==> config.mk <==
export PLATFORM = ihp-sg13g2
export DESIGN_NAME = cnn_mac_engine
export DESIGN_NICKNAME = d
export VERILOG_FILES = /design/src/rtl/cnn_mac_engine.sv
export SDC_FILE = /design/constraint.sdc
export NUM_CORES = 1
export LEC_CHECK = 0
export BUFFER_PORTS_ARGS = -buffer_cell sg13g2_buf_4
export CAP_MARGIN = 20
export CELL_PAD_IN_SITES_DETAIL_PLACEMENT = 0
export CELL_PAD_IN_SITES_GLOBAL_PLACEMENT = 1
export CORE_ASPECT_RATIO = 0.5
export CORE_UTILIZATION = 35
export CTS_CLUSTER_DIAMETER = 50
export CTS_CLUSTER_SIZE = 7
export DETAILED_ROUTE_END_ITERATION = 12
export HOLD_SLACK_MARGIN = 0.12
export PLACE_DENSITY = 0.61
export RECOVER_POWER = 50
export SLEW_MARGIN = 20
export SYNTH_ARGS = -nofsm -noshare
export SYNTH_HDL_FRONTEND = slang
export SYNTH_SLANG_ARGS = --single-unit
==> constraint.sdc <==
create_clock -name Clk -period 3.61 [get_ports Clk]
set_input_delay 0 -clock Clk [delete_from_list [all_inputs] [get_ports Clk]]
set_output_delay 0 -clock Clk [all_outputs]
set_load 0.005 [all_outputs]
==> src/rtl/cnn_mac_engine.sv <==
// ---------------------------------------------------------------------------
// cnn_mac_engine
//   Multiply-accumulate engine for one CNN layer slice. A frame of NUM_IN
//   input elements streams in one element per beat. Every element is
//   multiplied by a per-channel weight and summed into NUM_CH accumulators
//   in parallel. When the frame is complete, the NUM_CH results are drained
//   one channel per handshake, after optional ReLU and saturation to OUT_W.
//
// Ports
//   Clk       in   clock, rising edge
//   Rst       in   asynchronous active-high reset
//   In_Valid  in   input beat valid
//   In_Ready  out  engine accepts a beat (accumulate phase)
//   In_Data   in   [DATA_W-1:0]        input element
//   W_Data    in   [NUM_CH*DATA_W-1:0] channel c weight at [c*DATA_W +: DATA_W]
//   Out_Valid out  result valid (drain phase)
//   Out_Ready in   consumer accepts the result
//   Out_Data  out  [OUT_W-1:0]         channel result
//   Out_Ch    out  channel index of Out_Data
//   Out_Last  out  final channel of the frame
// ---------------------------------------------------------------------------
module cnn_mac_engine #(
  parameter int DATA_W  = 8,
  parameter int NUM_IN  = 16,
  parameter int NUM_CH  = 4,
  parameter int ACC_W   = 24,
  parameter int OUT_W   = 16,
  parameter int SIGNED  = 0,
  parameter int RELU_EN = 0,
  localparam int CH_W   = (NUM_CH > 1) ? $clog2(NUM_CH) : 1
) (
  input  logic                     Clk,
  input  logic                     Rst,
  input  logic                     In_Valid,
  output logic                     In_Ready,
  input  logic [DATA_W-1:0]        In_Data,
  input  logic [NUM_CH*DATA_W-1:0] W_Data,
  output logic                     Out_Valid,
  input  logic                     Out_Ready,
  output logic [OUT_W-1:0]         Out_Data,
  output logic [CH_W-1:0]          Out_Ch,
  output logic                     Out_Last
);

  localparam int CNT_W  = $clog2(NUM_IN);
  localparam int PROD_W = 2 * DATA_W;

  localparam logic signed [ACC_W-1:0] S_MAX = {{(ACC_W-OUT_W+1){1'b0}}, {(OUT_W-1){1'b1}}};
  localparam logic signed [ACC_W-1:0] S_MIN = {{(ACC_W-OUT_W+1){1'b1}}, {(OUT_W-1){1'b0}}};

  typedef enum logic {S_ACC, S_OUT} state_t;

  state_t                   state_q, state_d;
  logic [CNT_W-1:0]         cnt_q, cnt_d;
  logic [CH_W-1:0]          ch_q, ch_d;
  logic signed [ACC_W-1:0]  acc_q [NUM_CH];
  logic signed [ACC_W-1:0]  acc_d [NUM_CH];

  // Full-precision product, sign- or zero-extended to the accumulator width.
  function automatic logic signed [ACC_W-1:0] mac_prod(input logic [DATA_W-1:0] a,
                                                       input logic [DATA_W-1:0] w);
    logic signed [PROD_W-1:0] ps;
    logic [PROD_W-1:0]        pu;
    if (SIGNED != 0) begin
      ps = $signed(a) * $signed(w);
      return $signed({{(ACC_W-PROD_W){ps[PROD_W-1]}}, ps});
    end else begin
      pu = a * w;
      return $signed({{(ACC_W-PROD_W){1'b0}}, pu});
    end
  endfunction

  // ReLU (signed mode only) followed by clamping into OUT_W.
  function automatic logic [OUT_W-1:0] sat_out(input logic signed [ACC_W-1:0] v);
    logic signed [ACC_W-1:0] r;
    logic [ACC_W-1:0]        u;
    if (SIGNED != 0) begin
      r = ((RELU_EN != 0) && (v < 0)) ? '0 : v;
      if (r > S_MAX)      return {1'b0, {(OUT_W-1){1'b1}}};
      else if (r < S_MIN) return {1'b1, {(OUT_W-1){1'b0}}};
      else                return r[OUT_W-1:0];
    end else begin
      u = v;
      if (|u[ACC_W-1:OUT_W]) return '1;
      else                   return u[OUT_W-1:0];
    end
  endfunction

  always_comb begin
    state_d = state_q;
    cnt_d   = cnt_q;
    ch_d    = ch_q;
    for (int c = 0; c < NUM_CH; c++) acc_d[c] = acc_q[c];
    case (state_q)
      S_ACC: begin
        if (In_Valid) begin
          for (int c = 0; c < NUM_CH; c++)
            acc_d[c] = acc_q[c] + mac_prod(In_Data, W_Data[c*DATA_W +: DATA_W]);
          if (cnt_q == CNT_W'(NUM_IN - 1)) begin
            cnt_d   = '0;
            ch_d    = '0;
            state_d = S_OUT;
          end else begin
            cnt_d = cnt_q + 1'b1;
          end
        end
      end
      S_OUT: begin
        if (Out_Ready) begin
          if (ch_q == CH_W'(NUM_CH - 1)) begin
            // Last channel taken: clear for the next frame.
            ch_d    = '0;
            state_d = S_ACC;
            for (int c = 0; c < NUM_CH; c++) acc_d[c] = '0;
          end else begin
            ch_d = ch_q + 1'b1;
          end
        end
      end
      default: state_d = S_ACC;
    endcase
  end

  always_ff @(posedge Clk or posedge Rst) begin
    if (Rst) begin
      state_q <= S_ACC;
      cnt_q   <= '0;
      ch_q    <= '0;
      for (int c = 0; c < NUM_CH; c++) acc_q[c] <= '0;
    end else begin
      state_q <= state_d;
      cnt_q   <= cnt_d;
      ch_q    <= ch_d;
      for (int c = 0; c < NUM_CH; c++) acc_q[c] <= acc_d[c];
    end
  end

  assign In_Ready  = (state_q == S_ACC);
  assign Out_Valid = (state_q == S_OUT);
  assign Out_Ch    = ch_q;
  assign Out_Last  = Out_Valid && (ch_q == CH_W'(NUM_CH - 1));
  // Data is forced to zero outside the drain phase so idle/reset output is 0.
  assign Out_Data  = Out_Valid ? sat_out(acc_q[ch_q]) : '0;

endmodule

==> metrics <==
leakage 4000 nW; Placement Cell Area 40,400 um^2; Num CTS Buffers 17; Final Max Slew Viols 0; Hold WS 0.220 ns; Mean Syn Cell Area 11.3 um^2; Finished Core Util 41.1%; global route overflow 0; CP max stage cell dfrbpq_2; Metal3 WL 46.3 mm; H-Tree Depth 4; synth cell count leaders nand2_1, o21ai_1, xnor2_1, buf_1, a21oi_1; worst min path class primary input to flip-flop; area share of the largest cell type after synthesis 13.7%; share of layout cells above drive strength 1 8.00%; post-route ant nets 0; worst-margin pin slew 0.480 ns; dpl ws -0.323 ns; Slew HR 80.8%; Power per Cell Area 276 nW/um^2; worst setup skew after layout 0.0112 ns; Final min period 3.52 ns; Ant. Diodes 0; DIE HEIGHT 265 um; die area 131,000 um^2; Final #Nets 3,925; Final Hold Violating Endpoints 0; critical path arrival 3.63 ns; number of I/O port buffers 64; area growth from synthesis to layout 16.0%; Routed WL per cell 23.5 um; sequential share of the synthesized area 13.7%; Synth area leaders dfrbpq_1, xnor2_1, nand2_1; 1st-iter DRT viols 1,033; Metal4 WL post-DR 2.02 mm; Metal2 WL 43.1 mm; Synth Instances 3,260; Worst setup EP type flip-flop; vias in the first global route 22,400; largest net degree at the start of global routing 17; Tapcells 0; TritonCTS clock tree done; clock sinks 103; max cap viols 0; Worst-Skew Late Latency 0.23 ns; status complete, but fails checks; total power 11.8 mW; DRC 0; core area 104,000 um^2; Max stage delay on crit path 0.20 ns; row cnt 60; Starting Density 35.5%; placed cells 3,709; Netlist Area Pre-Place 36,900 um^2; cell area after layout 42,800 um^2; final setup violation count 0; Ports 65; clk root buf buf_16; maximum clock rate 284 MHz; cell taking the most area after synthesis dfrbpq_1; HPWL after detailed placement 76.2 mm; CP Launch Type flip-flop; min setup slack post-route 0.0856 ns; Setup TNS 0 ns; Via-to-Cell Ratio 5.85; final wirelength 91.4 mm; worst setup path class flip-flop to flip-flop; Worst-path clk slew 0.03 ns; violated checks max-fanout violations; worst path required time 3.71 ns; RSZ-0062 raised after global routing yes; Most Frequent Cell on Critical Path buf_1; Pre-antenna DRT Iters 5; max-fanout violation count 1; die width 494 um; Synth Register Bits 103; Post-Syn Nets 3,304; clock buffer depth 2; first-pass GRT wire length 140 mm; CP Max Fanout 3; most used standard cell by instance count after synthesis nand2_1; Primary FF master, synth dfrbpq_1; Max rail drop VDD 7310 uV; Total Routing Usage GR 8.80%; Tcrit/Tclk final 97.6%; antenna violations before repair 0; routed vias 22,700; gpl congestion 0.475; Ys Warns 1; Finished Layout Cells 3,888; Distinct cells, synth 39
## state kept, by name, indices dropped and copies added (netlist names)
name       count
acc_q         96
cnt_q          4
Out_Ch         2
Out_Valid      1
## cells by family (layout without fill, tap and decap cells)
family / after synthesis / count (layout) / synth area share (%)
DFF: 103 / 103 / 13.7
buffers and inverters: 546 / 1174 / 12.9
AOI/OAI and AO/OA: 762 / 762 / 20.8
xor gates and xnor gates: 394 / 394 / 15.5
and+or+nand+nor: 1393 / 1393 / 33.1
muxes: 62 / 62 / 3.97
## routing by layer
metal | GRT usage (%) | vias to the layer above | share of wire (%)
Metal1 | - | 12300 | -
Metal2 | 18.3 | 10100 | 47
Metal3 | 16.8 | 364 | 51
Metal4 | 0.0580 | 4 | 2.2
Metal5 | 0 | - | 0.025
## report_power, final
group / switching [mW] / internal (mW)
clock network: 0.372 / 0.687
logic: 4.33 / 3.82
registers: 0.417 / 2.20
total: 5.12 / 6.70
## worst max-delay path: cells and delay by family (launching register included)
kind | cells | cell delay (ns)
buffers and inverters | 35 | 2.46
AOI/OAI and AO/OA | 6 | 0.53
DFF | 1 | 0.20
and+or+nand+nor | 2 | 0.23
## area by class of cell
| class | instances | area, um^2 |
|---|---|---|
| flip-flops and latches | 103 | 5050 |
| repair buffers | 997 | 8810 |
| clock inverters | 9 | 49.0 |
| fillers | 6918 | 61300 |
| multi-input cells | 2611 | 27300 |
| inverters | 151 | 826 |
| clock buffers | 17 | 771 |
## worst paths after layout
check | from | to | slack, ns | depth (start not counted)
worst min register to register | cnt_q[1]$_DFFE_PP0P_ | cnt_q[1]$_DFFE_PP0P_ | 0.28 | 1
worst max-delay path | acc_q[72]$_DFFE_PP0P_ | acc_q[75]$_DFFE_PP0P_ | 0.09 | 43
max in group asynchronous | Rst | acc_q[74]$_DFFE_PP0P_ | 1.90 | 7
worst min-delay path | W_Data[8] | acc_q[48]$_DFFE_PP0P_ | 0.22 | 5
worst max register to register | acc_q[72]$_DFFE_PP0P_ | acc_q[75]$_DFFE_PP0P_ | 0.09 | 43
min in group asynchronous | Rst | acc_q[20]$_DFFE_PP0P_ | 0.67 | 3
## layout by cell type, fill, tap and decap left out, types with 14 or more instances in the layout
cell type	instances
a21oi_1	200
and3_1	31
buf_1	771
nand2_2	16
nand4_1	62
xor2_1	112
buf_4	72
buf_2	101
mux4_1	17
mux2_1	44
a21oi_2	23
nand2b_1	74
nand3_1	134
and2_1	135
nor2b_1	40
nand3b_1	25
a21o_1	66
dfrbpq_1	98
buf_16	20
buf_8	43
nor2_1	197
o21ai_1	322
inv_1	158
and4_1	14
a22oi_1	94
nand2_1	431
nor3_1	56
a221oi_1	55
or2_1	77
or3_1	29
nor4_1	34
xnor2_1	282
## repair_timing
item | 4_1_cts | 5_1_grt
endpoints found under the setup margin | 5 | 40
hold buffers | 4 | 0
hold endpoints to repair | 10 | 0
setup buffers | 3 | 147
resized for setup | 0 | 81
pin swaps | 3 | 134
(Power assumes the default switching activity.)
